### src/rtl/rgb_hue_decoder_if.sv
// Request/result bundle for the RGB-to-hue decoder.
// The bus master drives a packed colour, and the decoder returns hue and amplitude.
interface rgb_hue_decoder_if #(
  parameter int W = 6,
  parameter int D = 10
);
  logic             start;
  logic [23:0]      rgb;
  logic             ready;
  logic [D-1:0]     noteHue_o;
  logic [W+D-1:0]   noteAmplitude_o;
  logic             data_v;

  modport master (
    output start, rgb,
    input  ready, noteHue_o, noteAmplitude_o, data_v
  );

  modport slave (
    input  start, rgb,
    output ready, noteHue_o, noteAmplitude_o, data_v
  );
endinterface

### src/rtl/rgb_hue_decoder.sv
// Recovers the D-bit hue and the W.D amplitude from a packed RGB word.
// It uses an iterative restoring divider and has a fixed latency of D+3 cycles.
//
// state | meaning
// IDLE  | ready, waiting for start
// PREP  | max/min/delta, sector and numerator from captured rgb
// DIV   | one quotient bit per cycle, down-counter from D-1 to 0
// SCALE | hue = sector.f * 1/6, amplitude from max, outputs registered
// DONE  | data_v high for this one cycle
module rgb_hue_decoder #(
  parameter int W      = 6,
  parameter int D      = 10,
  parameter int invSix = 171
) (
  input  logic             clk,
  input  logic             rst,
  rgb_hue_decoder_if.slave bus
);

  localparam int CW = (D > 1) ? $clog2(D) : 1;
  localparam int KW = $clog2(invSix + 1);
  localparam int PW = D + 3 + KW;
  localparam int HW = PW - D;
  localparam logic [HW-1:0] HUE_MAX = HW'((1 << D) - 1);

  typedef enum logic [2:0] {IDLE, PREP, DIV, SCALE, DONE} state_t;

  state_t          state;
  logic [23:0]     rgb_q;
  logic [2:0]      sector_q;
  logic [7:0]      delta_q;
  logic [7:0]      max_q;
  logic [8:0]      rem_q;
  logic [D-1:0]    quo_q;
  logic [CW-1:0]   cnt_q;
  logic [D-1:0]    hue_q;
  logic [W+D-1:0]  amp_q;
  logic            data_v_q;

  logic [7:0]      r_c, g_c, b_c, max_c, min_c, num_c;
  logic [2:0]      sector_c;

  always_comb begin
    r_c      = rgb_q[23:16];
    g_c      = rgb_q[15:8];
    b_c      = rgb_q[7:0];
    max_c    = '0;
    num_c    = '0;
    sector_c = '0;
    // Ties resolve toward R, then G, so a grey input always lands on the R branch.
    if (r_c >= g_c && r_c >= b_c) begin
      max_c = r_c;
      if (g_c >= b_c) begin
        sector_c = 3'd0;
        num_c    = g_c - b_c;
      end else begin
        sector_c = 3'd5;
        num_c    = r_c - b_c;
      end
    end else if (g_c >= b_c) begin
      max_c = g_c;
      if (r_c > b_c) begin
        sector_c = 3'd1;
        num_c    = g_c - r_c;
      end else begin
        sector_c = 3'd2;
        num_c    = b_c - r_c;
      end
    end else begin
      max_c = b_c;
      if (g_c > r_c) begin
        sector_c = 3'd3;
        num_c    = b_c - g_c;
      end else begin
        sector_c = 3'd4;
        num_c    = r_c - g_c;
      end
    end
    if (r_c <= g_c && r_c <= b_c)
      min_c = r_c;
    else if (g_c <= b_c)
      min_c = g_c;
    else
      min_c = b_c;
  end

  logic [9:0]      shift_c, diff_c;
  logic            ge_c;
  logic [8:0]      rem_nxt;
  logic [D-1:0]    quo_nxt;

  // When num == delta, every step subtracts, so the quotient saturates at all ones.
  always_comb begin
    shift_c = {rem_q, 1'b0};
    diff_c  = shift_c - {2'b00, delta_q};
    ge_c    = (shift_c >= {2'b00, delta_q});
    rem_nxt = ge_c ? 9'(diff_c) : 9'(shift_c);
    quo_nxt = {quo_q[D-2:0], ge_c};
  end

  logic            grey_c;
  logic [D-1:0]    f_c;
  logic [2:0]      sec_s;
  logic [D+2:0]    sum_c;
  logic [PW-1:0]   prod_c;
  logic [HW-1:0]   hue_full;
  logic [D-1:0]    hue_c;
  logic [D-1:0]    maxd_c;

  always_comb begin
    grey_c   = (delta_q == 8'd0);
    f_c      = grey_c ? '0 : quo_q;
    sec_s    = grey_c ? '0 : sector_q;
    sum_c    = {sec_s, f_c};
    prod_c   = PW'(sum_c) * PW'(invSix);
    hue_full = HW'(prod_c >> D);
    hue_c    = (hue_full > HUE_MAX) ? '1 : hue_full[D-1:0];
    // Replicating the top bits of max makes 0xFF map exactly to 2^D-1.
    maxd_c   = D'({max_q, max_q} >> (16 - D));
  end

  always_ff @(posedge clk) begin
    if (rst) begin
      state    <= IDLE;
      rgb_q    <= '0;
      sector_q <= '0;
      delta_q  <= '0;
      max_q    <= '0;
      rem_q    <= '0;
      quo_q    <= '0;
      cnt_q    <= '0;
      hue_q    <= '0;
      amp_q    <= '0;
      data_v_q <= 1'b0;
    end else begin
      data_v_q <= 1'b0;
      unique case (state)
        IDLE: begin
          if (bus.start) begin
            rgb_q <= bus.rgb;
            state <= PREP;
          end
        end
        PREP: begin
          sector_q <= sector_c;
          delta_q  <= max_c - min_c;
          max_q    <= max_c;
          rem_q    <= {1'b0, num_c};
          quo_q    <= '0;
          cnt_q    <= CW'(D - 1);
          state    <= DIV;
        end
        DIV: begin
          rem_q <= rem_nxt;
          quo_q <= quo_nxt;
          if (cnt_q == '0)
            state <= SCALE;
          else
            cnt_q <= cnt_q - 1'b1;
        end
        SCALE: begin
          hue_q    <= hue_c;
          amp_q    <= {{W{1'b0}}, maxd_c};
          data_v_q <= 1'b1;
          state    <= DONE;
        end
        DONE: begin
          state <= IDLE;
        end
        default: begin
          state <= IDLE;
        end
      endcase
    end
  end

  assign bus.ready           = (state == IDLE);
  assign bus.noteHue_o       = hue_q;
  assign bus.noteAmplitude_o = amp_q;
  assign bus.data_v          = data_v_q;

endmodule

### src/flat_wrapper.sv
// flat-port wrapper written by rule: the top's interface ports become plain ports
module rgb_hue_decoder_flat 
#(
  parameter int W      = 6,
  parameter int D      = 10,
  parameter int invSix = 171
)
  (clk, rst, bus_start, bus_rgb, bus_ready, bus_noteHue_o, bus_noteAmplitude_o, bus_data_v);
  rgb_hue_decoder_if #(.W(W), .D(D)) bus_i ();
  input  logic clk;
  input  logic rst;
  input wire logic [$bits(bus_i.start)-1:0] bus_start;
  input wire logic [$bits(bus_i.rgb)-1:0] bus_rgb;
  output wire logic [$bits(bus_i.ready)-1:0] bus_ready;
  output wire logic [$bits(bus_i.noteHue_o)-1:0] bus_noteHue_o;
  output wire logic [$bits(bus_i.noteAmplitude_o)-1:0] bus_noteAmplitude_o;
  output wire logic [$bits(bus_i.data_v)-1:0] bus_data_v;
  assign bus_i.start = bus_start;
  assign bus_i.rgb = bus_rgb;
  assign bus_ready = bus_i.ready;
  assign bus_noteHue_o = bus_i.noteHue_o;
  assign bus_noteAmplitude_o = bus_i.noteAmplitude_o;
  assign bus_data_v = bus_i.data_v;
  rgb_hue_decoder #(.W(W), .D(D), .invSix(invSix)) u_core (.clk(clk), .rst(rst), .bus(bus_i));
endmodule
### config.mk
export PLATFORM = asap7
export DESIGN_NAME = rgb_hue_decoder_flat
export DESIGN_NICKNAME = d
export VERILOG_FILES = /design/src/rtl/rgb_hue_decoder_if.sv /design/src/rtl/rgb_hue_decoder.sv /design/src/flat_wrapper.sv
export SDC_FILE = /design/constraint.sdc
export NUM_CORES = 1
export LEC_CHECK = 0
export ABC_AREA = 1
export BUFFER_PORTS_ARGS = -buffer_cell BUFx2_ASAP7_75t_R
export CAP_MARGIN = 20
export CORE_MARGIN = 0.75
export CORE_UTILIZATION = 46
export CORNER = TC
export CTS_BUF_LIST = BUFx8_ASAP7_75t_R
export CTS_CLUSTER_DIAMETER = 50
export DETAILED_ROUTE_END_ITERATION = 6
export HOLD_SLACK_MARGIN = 10.0
export PLACE_DENSITY = 0.61
export SETUP_SLACK_MARGIN = 30.0
export SLEW_MARGIN = 20
export SYNTH_ARGS = -nofsm -noshare
export SYNTH_HDL_FRONTEND = slang
export SYNTH_SLANG_ARGS = --single-unit
### constraint.sdc
# times in ps, capacitances in fF
create_clock -name clk -period 797 [get_ports clk]
set_input_delay 159.4 -clock clk [delete_from_list [all_inputs] [get_ports clk]]
set_output_delay 159.4 -clock clk [all_outputs]
set_load 5 [all_outputs]
==> results.yml, run 1 <==
placed_design:
  place_area_um2: 134
  dp_hpwl_um: 2160
  place.port_buffers: 48
  gp_congestion: 0.617
critical_path:
  cp.required_ps: 841
  start_kind: "register"
  path_buf_inv: 7
  crit_path_top_delay_cell: "DFFHQNx1"
  r2r_cells: 25
  path_common_cell: "INVx1"
  worst-path-max-fanout: 23
  cp.depth: 25
  crit_type: "register to register"
  critical_path.max_stage_delay_ps: 72
  crit_arrival_ps: 772
  endpoint_kind: "register"
  crit_family: "compound AO/OA/AOI/OAI gates"
floorplan:
  die_h_um: 18.3
  die_area_um2: 334
  rows: 61
  core_area_um2: 276
  ioPinCount: 55
  die_x_um: 18.3
  start_util_pct: 47.0
routing:
  first_pass_iters: 4
  first_iter_violations: 171
  ant_nets: 0
  vias_per_cell: 7.00
  wl_per_cell_um: 2.06
  vias: 9012
  drt-total-wl_um: 2650
  drcViolationCount: 0
pwr:
  power_density_mw_per_mm2: 6980
  irDropWorstVdd_uv: 1970
  p_leak_nw: 118
cells_and_area:
  nets: 1225
  fill_cells: 1551
  area_growth_pct: 4.84
  antenna-diode-count: 0
  final_util_pct: 49.2
  seq_area_um2: 25.7
  drive_above_1_share_pct: 29.9
  stdcell_area_um2: 136
  multiInputGateArea_um2: 92.0
grt:
  grtUsageTotal_pct: 9.80
  gr-total-overflow: 0
  grt_pass1_wl_um: 4240
  grt_max_degree: 52
  grt_pass1_vias: 8364
sta:
  tightest_slew_ps: 179
  setup_viol: 0
  rsz0062_at_grt: "false"
  fin_crit_ps: 728
  slew_headroom_pct: 44.1
  slew_violations: 0
  finalSetupTns_ps: 0
  fmax_mhz: 1370
  final_hold_viol_count: 0
  post-route-period-util_pct: 91.4
  clock-skew-final_ps: 4.44
clock_tree:
  cts_made_buffers: 9
  htreeDepth: 3
  clk_latency_ps: 57
  holdBufCountCts: 0
  clock_path_buffers: 2
  clock_sinks: 88
  cts_resized: 0
  clock-root-buffer: "BUFx8"
  cts_setup_buffers: 0
  clkSlewWorstSetupHoldPaths_ps: 18
  cts_tree: "built"
flow_run:
  cap_violations: 0
synthesis:
  ys_async_sr_fraction_pct: 0
  syn_avg_cell_area_um2: 0.114
  ys_ff_latch: 88
  synth.distinct_cells: 38
  synthCells: 1140
  seq_area_frac_synth_pct: 19.8
  yosys_warnings: 1
  netlist_area_um2: 130
  synth_flop_cell: "DFFHQNx1"
status:
  outcome: "finished, final reports clean"
hold_path:
  min_path_type: "register to register"
  holdPathStages: 1
## metrics by stage
step	hold slack [ps]	total power, mW	std cells	worst slack, ps
detailed placement	53.1	0.858	1271	68.3
CTS	53.2	0.951	1287	70.9
global placement	53.1	0.858	1271	77.8
floorplan	51.4	0.788	1145	85.7
global route	55.2	0.987	1287	37.6
finish	52.3	0.947	1287	68.8
## per-layer routing
metal	share of wire (%)	global-route usage, %	wire length (um)	vias up
M7	0	0	0	-
M6	0	0	0	0
M5	1.2	1.55	31	0
M4	6.8	1.99	180	37
M3	52	21.0	1380	332
M2	40	22.7	1060	4996
M1	-	-	-	3647
## flip-flops by register name, summed over array words and instances, names as in the netlist
name                        cells
u_core.rgb_q                   24
u_core.bus.noteHue_o           10
u_core.quo_q                   10
u_core.rem_q                    9
u_core.bus.noteAmplitude_o      8
u_core.delta_q                  8
u_core.max_q                    8
u_core.cnt_q                    4
u_core.sector_q                 3
u_core.state                    3
u_core.bus.data_v               1
## placed cells by master (no fill, tap or decap), drive strengths merged
cell,instances
INV,172
AO21,123
NAND2,110
NOR2,103
DFFHQN,88
AOI21,75
BUF,71
OA21,60
XOR2,58
AND2,56
OAI21,46
XNOR2,40
FA,38
AND3,33
OA211,31
AO22,11
OR3,8
MAJ,6
TIELO,6
AND4,5
NAND3,5
AOI22,4
OR2,3
AOI211,3
AO32,3
AO221,3
OA22,2
OAI22,1
OR4,1
## final cells by class
class	instances	share of cell area, %
inverters	166	5.48
multi-input cells	828	67.8
well taps	122	2.62
repair buffers	61	3.41
clock inverters	6	0.311
clock buffers	10	1.29
tie cells	6	0.193
flip-flops and latches	88	18.9
## Yosys cell counts (4+ instances only)
| master | count | area (um^2) |
|---|---|---|
| NAND2x1 | 104 | 9.10 |
| NAND2x2 | 6 | 0.875 |
| AO22x1 | 11 | 1.44 |
| AOI22x1 | 4 | 0.583 |
| BUFx3 | 5 | 0.437 |
| DFFHQNx1 | 88 | 25.7 |
| XOR2x2 | 58 | 9.30 |
| XNOR2x2 | 39 | 6.25 |
| BUFx2 | 50 | 3.65 |
| OR3x1 | 8 | 0.700 |
| AO21x1 | 123 | 10.8 |
| AND3x1 | 33 | 2.89 |
| MAJx2 | 6 | 0.787 |
| NOR2x1 | 100 | 8.75 |
| OAI21x1 | 46 | 5.37 |
| INVx2 | 5 | 0.292 |
| FAx1 | 38 | 7.76 |
| AOI21x1 | 75 | 8.75 |
| NAND3x1 | 5 | 0.802 |
| OA21x2 | 60 | 6.12 |
| INVx1 | 158 | 6.91 |
| OA211x2 | 31 | 3.62 |
| AND4x1 | 5 | 0.510 |
| AND2x2 | 55 | 4.81 |
## where the power goes
group | internal (mW) | switching, mW
registers | 0.164 | 0.0281
clock network | 0.0453 | 0.0492
logic | 0.298 | 0.362
total | 0.508 | 0.439
## logic make-up (layout without fill, tap and decap cells)
| logic type | Yosys count | after routing | share of synthesized area, % |
|---|---|---|---|
| simple gates | 324 | 324 | 22.7 |
| buf+inv | 223 | 243 | 9.07 |
| other cells | 1 | 6 | 0.0338 |
| fa+ha+maj | 44 | 44 | 6.60 |
| xor+xnor | 98 | 98 | 12.1 |
| flops | 88 | 88 | 19.8 |
| compound gates | 362 | 362 | 29.6 |
## worst paths after layout
check | end | slack [ps] | startpoint
min reg2reg | u_core.bus.noteAmplitude_o[7]$_SDFFE_PP0P_ | 52 | u_core.bus.noteAmplitude_o[7]$_SDFFE_PP0P_
max | u_core.delta_q[7]$_SDFFE_PP0P_ | 69 | u_core.rgb_q[0]$_SDFFE_PP0P_
min | u_core.bus.noteAmplitude_o[7]$_SDFFE_PP0P_ | 52 | u_core.bus.noteAmplitude_o[7]$_SDFFE_PP0P_
max reg2reg | u_core.delta_q[7]$_SDFFE_PP0P_ | 69 | u_core.rgb_q[0]$_SDFFE_PP0P_
Note: power is estimated with default switching activity, not from simulation.
==> run 2: changes to the inputs <==
- ABC_AREA: 1 -> not set
==> results.yml, run 2 <==
sta:
  slew_headroom_pct: 37.0
  setup_viol: 0
  clock-skew-final_ps: 5.22
  final_hold_viol_count: 0
  post-route-period-util_pct: 93.4
  tightest_slew_ps: 202
  fin_crit_ps: 744
  rsz0062_at_grt: "true"
  fmax_mhz: 1340
  slew_violations: 0
  finalSetupTns_ps: 0
  whs_ps: 61.6
pwr:
  irDropWorstVdd_uv: 1570
  clockPowerShare_pct: 12.8
  combPwrFrac_pct: 64.5
  intPower_mw: 0.445
  seq_power_share_pct: 22.7
  swShare_pct: 42.5
  p_switching_mw: 0.329
  power_density_mw_per_mm2: 5350
  p_leak_nw: 126
placed_design:
  place.port_buffers: 48
  dp_hpwl_um: 2510
  gp_congestion: 0.632
status:
  outcome: "finished, final reports clean"
routing:
  vias_per_cell: 7.96
  ant_nets: 0
  drt-total-wl_um: 3190
  wl_per_cell_um: 2.49
  vias: 10200
  first_pass_iters: 4
  first_iter_violations: 213
  drcViolationCount: 0
synthesis:
  synth.distinct_cells: 51
  syn_avg_cell_area_um2: 0.122
  netlist_area_um2: 139
  synthCells: 1144
  synth_flop_cell: "DFFHQNx1"
  synth_commonest_cells: "INVx1 (107), AO21x1 (92), DFFHQNx1 (88)"
  ys_async_sr_fraction_pct: 0
  synth.top_cell.area_share_pct: 18.4
  yosysMostFrequentCell: "INVx1"
  synth_area_leader_cell: "DFFHQNx1"
  yosys_warnings: 1
  seq_area_frac_synth_pct: 18.4
  ys_ff_latch: 88
  synth_area_leaders: "DFFHQNx1 (18%), XNOR2x2 (9.8%), OA211x2 (6.6%)"
cells_and_area:
  final_common_cell: "INVx1"
  multiInputGateArea_um2: 101
  drive_above_1_share_pct: 42.5
  seq_area_um2: 25.7
  nets: 1211
  antenna-diode-count: 0
  largest_register_ffs: 24
  fill_cells: 1598
  regMostFlops: "u_core.rgb_q"
  mostFrequentLayoutCells: "INVx1 (108), AO21x1 (92), DFFHQNx1 (87)"
  area_growth_pct: 3.80
critical_path:
  cp.required_ps: 846
  r2r-end: "u_core.bus.noteHue_o[2]$_SDFFE_PP0P_"
  start_kind: "register"
  crit_chain: "AND4x2 -> AND2x2 -> BUFx3 -> NOR2x1 -> FAx1 -> INVx1 -> FAx1 -> INVx1 -> FAx1 -> AOI22x1 -> OA211x2 -> OA211x2 -> NAND3x1 -> AO21x1 -> AND3x1 -> OA21x2 -> OA21x2 -> AOI221x1"
  reg2reg_from: "u_core.delta_q[0]$_SDFFE_PP0P_"
  endpoint_kind: "register"
  r2r_cells: 18
  crit_type: "register to register"
  crit_family: "compound AO/OA/AOI/OAI gates"
  path_buf_inv: 3
  crit_arrival_ps: 794
  path_common_cell: "FAx1"
  worst-path-max-fanout: 18
  critical_path.max_stage_delay_ps: 83
  rrSetupSlack_ps: 53
  crit_path_top_delay_cell: "FAx1"
floorplan:
  core_area_um2: 300
  die_x_um: 18.9
  rows: 64
  die_h_um: 18.9
  ioPinCount: 55
  start_util_pct: 46.4
  die_area_um2: 358
clock_tree:
  holdBufCountCts: 0
  clock-root-buffer: "BUFx8"
  clkSlewWorstSetupHoldPaths_ps: 21
  cts_made_buffers: 9
  clock_sinks: 88
  clk_latency_ps: 58
  clock_path_buffers: 2
  htreeDepth: 3
  cts_tree: "built"
hold_path:
  min_path_type: "register to register"
  holdPathStages: 1
  whs_endpoint: "u_core.bus.noteHue_o[1]$_SDFFE_PP0P_"
  min_from: "u_core.bus.noteHue_o[1]$_SDFFE_PP0P_"
grt:
  grt_pass1_wl_um: 4910
  gr-total-overflow: 0
  grt_pass1_vias: 9171
  grtUsageTotal_pct: 10.7
  grt_max_degree: 37
flow_run:
  cap_violations: 0
## run 2: cell count changes in the layout (fill, tap and decap cells not counted), sizes merged, moves of 26 or more
cell   delta
MAJ      +27
NAND2    -34
NOR2     -71
OA211    +48
OR3      +45
AO21     -31
AOI21    -56
INV      -49
XNOR2    +46
OAI21    -35
XOR2     -27
OA21     -26
## run 2: worst max-delay path by stage
stage / slack (ps) / depth (start not counted) / end / start
2_1_floorplan: 31 / 17 / u_core.bus.noteHue_o[7]$_SDFFE_PP0P_ / u_core.delta_q[0]$_SDFFE_PP0P_
3_3_place_gp: 39 / 16 / u_core.bus.noteHue_o[0]$_SDFFE_PP0P_ / u_core.delta_q[0]$_SDFFE_PP0P_
3_5_place_dp: 27 / 16 / u_core.bus.noteHue_o[3]$_SDFFE_PP0P_ / u_core.delta_q[0]$_SDFFE_PP0P_
4_1_cts: 54 / 21 / u_core.delta_q[6]$_SDFFE_PP0P_ / u_core.rgb_q[16]$_SDFFE_PP0P_
5_1_grt: 29 / 18 / u_core.bus.noteHue_o[2]$_SDFFE_PP0P_ / u_core.delta_q[4]$_SDFFE_PP0P_
6_report: 53 / 18 / u_core.bus.noteHue_o[2]$_SDFFE_PP0P_ / u_core.delta_q[0]$_SDFFE_PP0P_
## run 2: kinds of logic (layout without fill, tap and decap cells)
group / Yosys count / after routing / synth area share [%]
adders and majority gates: 71 / 71 / 8.67
buffers and inverters: 208 / 210 / 9.14
AOI/OAI and AO/OA: 324 / 324 / 28.3
xor gates and xnor gates: 117 / 117 / 13.5
DFF: 88 / 88 / 18.4
and+or+nand+nor: 335 / 335 / 22.0
other: 1 / 6 / 0.0314
## run 2: area by class of cell
class	count	share of cell area (%)
Timing Repair Buffer	76	4.11
Tap cell	128	2.58
Clock inverter	7	0.756
Sequential cell	88	17.7
Multi-Input combinational cell	847	69.8
Tie cell	6	0.181
Clock buffer	9	1.09
Inverter	118	3.76
## run 2: worst register-to-register path: stages, from the launching register on
cell and delay [ps]:
DFFHQNx1 76, AND4x2 54, AND2x2 45, BUFx3 47, NOR2x1 31, FAx1 29, INVx1 20, FAx1 44
INVx1 18, FAx1 83, AOI22x1 22, OA211x2 42, OA211x2 37, NAND3x1 30, AO21x1 27, AND3x1 33
OA21x2 29, OA21x2 42, AOI221x1 28
## run 2: timing repair
item	in CTS	in global routing
cloned	0	0
setup endpoints to repair	10	11
resized for setup	0	1
pin swaps	0	3
setup buffers	1	3
## run 2: per-stage QoR
| stage | instance area, um^2 | power (mW) | setup WS (ps) | cells | utilization [%] |
|---|---|---|---|---|---|
| 6_report | 145 | 0.774 | 52.7 | 1279 | 48.2 |
| 5_1_grt | 145 | 0.800 | 29.0 | 1279 | 48.2 |
| 4_1_cts | 144 | 0.773 | 53.8 | 1276 | 48.1 |
| 3_5_place_dp | 142 | 0.676 | 26.6 | 1259 | 47.2 |
| 3_3_place_gp | 142 | 0.676 | 39.2 | 1259 | 47.2 |
| 2_1_floorplan | 140 | 0.629 | 31.2 | 1149 | - |
## run 2: layer usage
metal	up-vias	part of all wire (%)	track usage, %	routed length, um
M7	-	0	0	0
M6	0	0	0	0
M3	476	54	24.3	1730
M1	3884	-	-	-
M4	56	5.6	1.47	179
M2	5764	39	23.9	1230
M5	0	1.6	1.80	52
## run 2: power groups by stage
| stage | Sequential [mW] | Combinational, mW | Clock (mW) |
|---|---|---|---|
| global placement | 0.181 | 0.495 | 0 |
| floorplan | 0.172 | 0.457 | 0 |
| detailed placement | 0.181 | 0.495 | 0 |
| global route | 0.177 | 0.518 | 0.105 |
| CTS | 0.176 | 0.497 | 0.101 |
| finish | 0.176 | 0.499 | 0.0990 |
==> run 3: changes to the inputs <==
--- a/config.mk
+++ b/config.mk
@@ -16,2 +16,3 @@
 export HOLD_SLACK_MARGIN = 10.0
+export MAX_ROUTING_LAYER = M5
 export PLACE_DENSITY = 0.61
--- a/constraint.sdc
+++ b/constraint.sdc
@@ -4,2 +4,2 @@
 set_output_delay 159.4 -clock clk [all_outputs]
-set_load 5 [all_outputs]
+set_load 10 [all_outputs]
==> results.yml, run 3 (same netlist as run 2, synthesis figures left out) <==
status:
  outcome: "finished, final reports clean"
routing:
  m2Wirelength_um: 1230
  first_iter_violations: 226
  drt-total-wl_um: 3180
  vias: 10200
  wl_m3_um: 1720
  vias_per_cell: 7.95
  ant_nets: 0
  wl_per_cell_um: 2.48
  wl_m4_um: 184
  drcViolationCount: 0
  first_pass_iters: 4
cells_and_area:
  area_growth_pct: 3.86
  mostFrequentLayoutCells: "INVx1 (108), AO21x1 (92), DFFHQNx1 (87)"
  nets: 1212
  fill_cells: 1622
  drive_above_1_share_pct: 42.5
  largest_register_ffs: 24
  antenna-diode-count: 0
  regMostFlops: "u_core.rgb_q"
  final_common_cell: "INVx1"
  fin_cells: 1280
placed_design:
  place.port_buffers: 48
  dp_hpwl_um: 2500
  placed_cells: 1259
  gp_congestion: 0.711
pwr:
  seq_power_share_pct: 22.6
  clockPowerShare_pct: 12.6
  power_density_mw_per_mm2: 5370
  irDropWorstVdd_uv: 1540
  p_leak_nw: 126
  swShare_pct: 42.7
  p_switching_mw: 0.332
  intPower_mw: 0.446
  combPwrFrac_pct: 64.7
hold_path:
  min_path_type: "register to register"
  holdPathStages: 1
  min_from: "u_core.bus.noteHue_o[9]$_SDFFE_PP0P_"
  whs_endpoint: "u_core.bus.noteHue_o[9]$_SDFFE_PP0P_"
floorplan:
  start_util_pct: 46.4
  die_area_um2: 358
  ioPinCount: 55
  core_area_um2: 300
  die_h_um: 18.9
  rows: 64
  die_x_um: 18.9
sta:
  slew_headroom_pct: 35.4
  slew_violations: 0
  setup_viol: 0
  rsz0062_at_grt: "false"
  fmax_mhz: 1350
  finalSetupTns_ps: 0
  fin_crit_ps: 739
  post-route-period-util_pct: 92.8
  clock-skew-final_ps: 5.52
  tightest_slew_ps: 207
  final_hold_viol_count: 0
clock_tree:
  clock_sinks: 88
  clock_path_buffers: 2
  cts_made_buffers: 9
  holdBufCountCts: 0
  clock-root-buffer: "BUFx8"
  clkSlewWorstSetupHoldPaths_ps: 21
  cts_tree: "built"
  clk_latency_ps: 59
  htreeDepth: 3
critical_path:
  cp.required_ps: 842
  r2r_cells: 22
  r2r-end: "u_core.delta_q[6]$_SDFFE_PP0P_"
  crit_type: "register to register"
  reg2reg_from: "u_core.rgb_q[8]$_SDFFE_PP0P_"
  rrSetupSlack_ps: 58
  start_kind: "register"
  crit_arrival_ps: 785
  endpoint_kind: "register"
  worst-path-max-fanout: 15
grt:
  grt_max_degree: 37
  grt_pass1_vias: 9153
  grt_pass1_wl_um: 4900
  grtUsageTotal_pct: 13.9
  gr-total-overflow: 0
flow_run:
  cap_violations: 0
==> run 3: cell count changes in the layout (fill, tap and decap cells not counted), sizes merged <==
cell  change
BUF       +1
==> run 3: what timing repair did <==
action | 4_1_cts | 5_1_grt
resized for setup | 0 | 1
pin swaps | 0 | 2
setup endpoints to repair | 10 | 11
setup buffers | 2 | 3
==> run 3: worst max path at each step <==
stage	cells past startpoint	startpoint	end	slack (ps)
floorplan	17	u_core.delta_q[0]$_SDFFE_PP0P_	u_core.bus.noteHue_o[7]$_SDFFE_PP0P_	31
global placement	16	u_core.delta_q[0]$_SDFFE_PP0P_	u_core.bus.noteHue_o[0]$_SDFFE_PP0P_	41
detailed placement	16	u_core.delta_q[0]$_SDFFE_PP0P_	u_core.bus.noteHue_o[1]$_SDFFE_PP0P_	31
CTS	21	u_core.rgb_q[16]$_SDFFE_PP0P_	u_core.delta_q[6]$_SDFFE_PP0P_	52
global route	18	u_core.delta_q[0]$_SDFFE_PP0P_	u_core.bus.noteHue_o[4]$_SDFFE_PP0P_	30
finish	22	u_core.rgb_q[8]$_SDFFE_PP0P_	u_core.delta_q[6]$_SDFFE_PP0P_	58
==> run 3: critical path: stages, from the launching register on <==
cell and delay (ps):
DFFHQNx1 56, INVx1 33, NAND2x1 33, FAx1 34
MAJx2 45, AO221x1 40, AO222x2 59, NAND2x2 38
NAND2x2 36, OA211x2 51, AOI21x1 26, FAx1 24
INVx1 18, FAx1 19, INVx1 19, FAx1 20
INVx1 18, FAx1 19, INVx1 18, FAx1 19
INVx1 18, FAx1 43, OA211x2 34
==> run 3: metal layers <==
metal	vias up	GRT usage [%]	part of all wire, %
M5	0	1.52	1.4
M3	490	24.2	54
M4	50	1.74	5.8
M6	0	-	0
M7	-	-	0
M2	5749	23.5	39
M1	3891	-	-
==> run 3: power groups by stage <==
stage	Clock [mW]	Combinational, mW	Sequential (mW)
finish	0.0982	0.503	0.176
global route	0.103	0.522	0.177
CTS	0.0989	0.501	0.176
detailed placement	0	0.499	0.181
global placement	0	0.498	0.181
floorplan	0	0.461	0.172
==> run 3: cell type report <==
cell class | count | area (um^2) | share of cell area (%)
timing repair buffer | 77 | 6.04 | 4.17
tap | 128 | 3.73 | 2.58
tie | 6 | 0.262 | 0.181
multi-input combinational | 847 | 101 | 69.7
clock buffer | 9 | 1.57 | 1.09
inverter | 118 | 5.44 | 3.76
sequential | 88 | 25.7 | 17.7
clock inverter | 7 | 1.09 | 0.755
==> run 3: per-stage QoR <==
step	total power, mW	cell area (um^2)	hold slack [ps]	utilization [%]	setup slack (ps)
global placement	0.679	142	61.2	47.2	40.6
CTS	0.776	145	61.8	48.1	51.9
global route	0.803	145	63.8	48.2	30.2
floorplan	0.633	140	58.5	-	31.2
detailed placement	0.680	142	61.1	47.2	31.1
finish	0.777	145	61.4	48.2	57.6
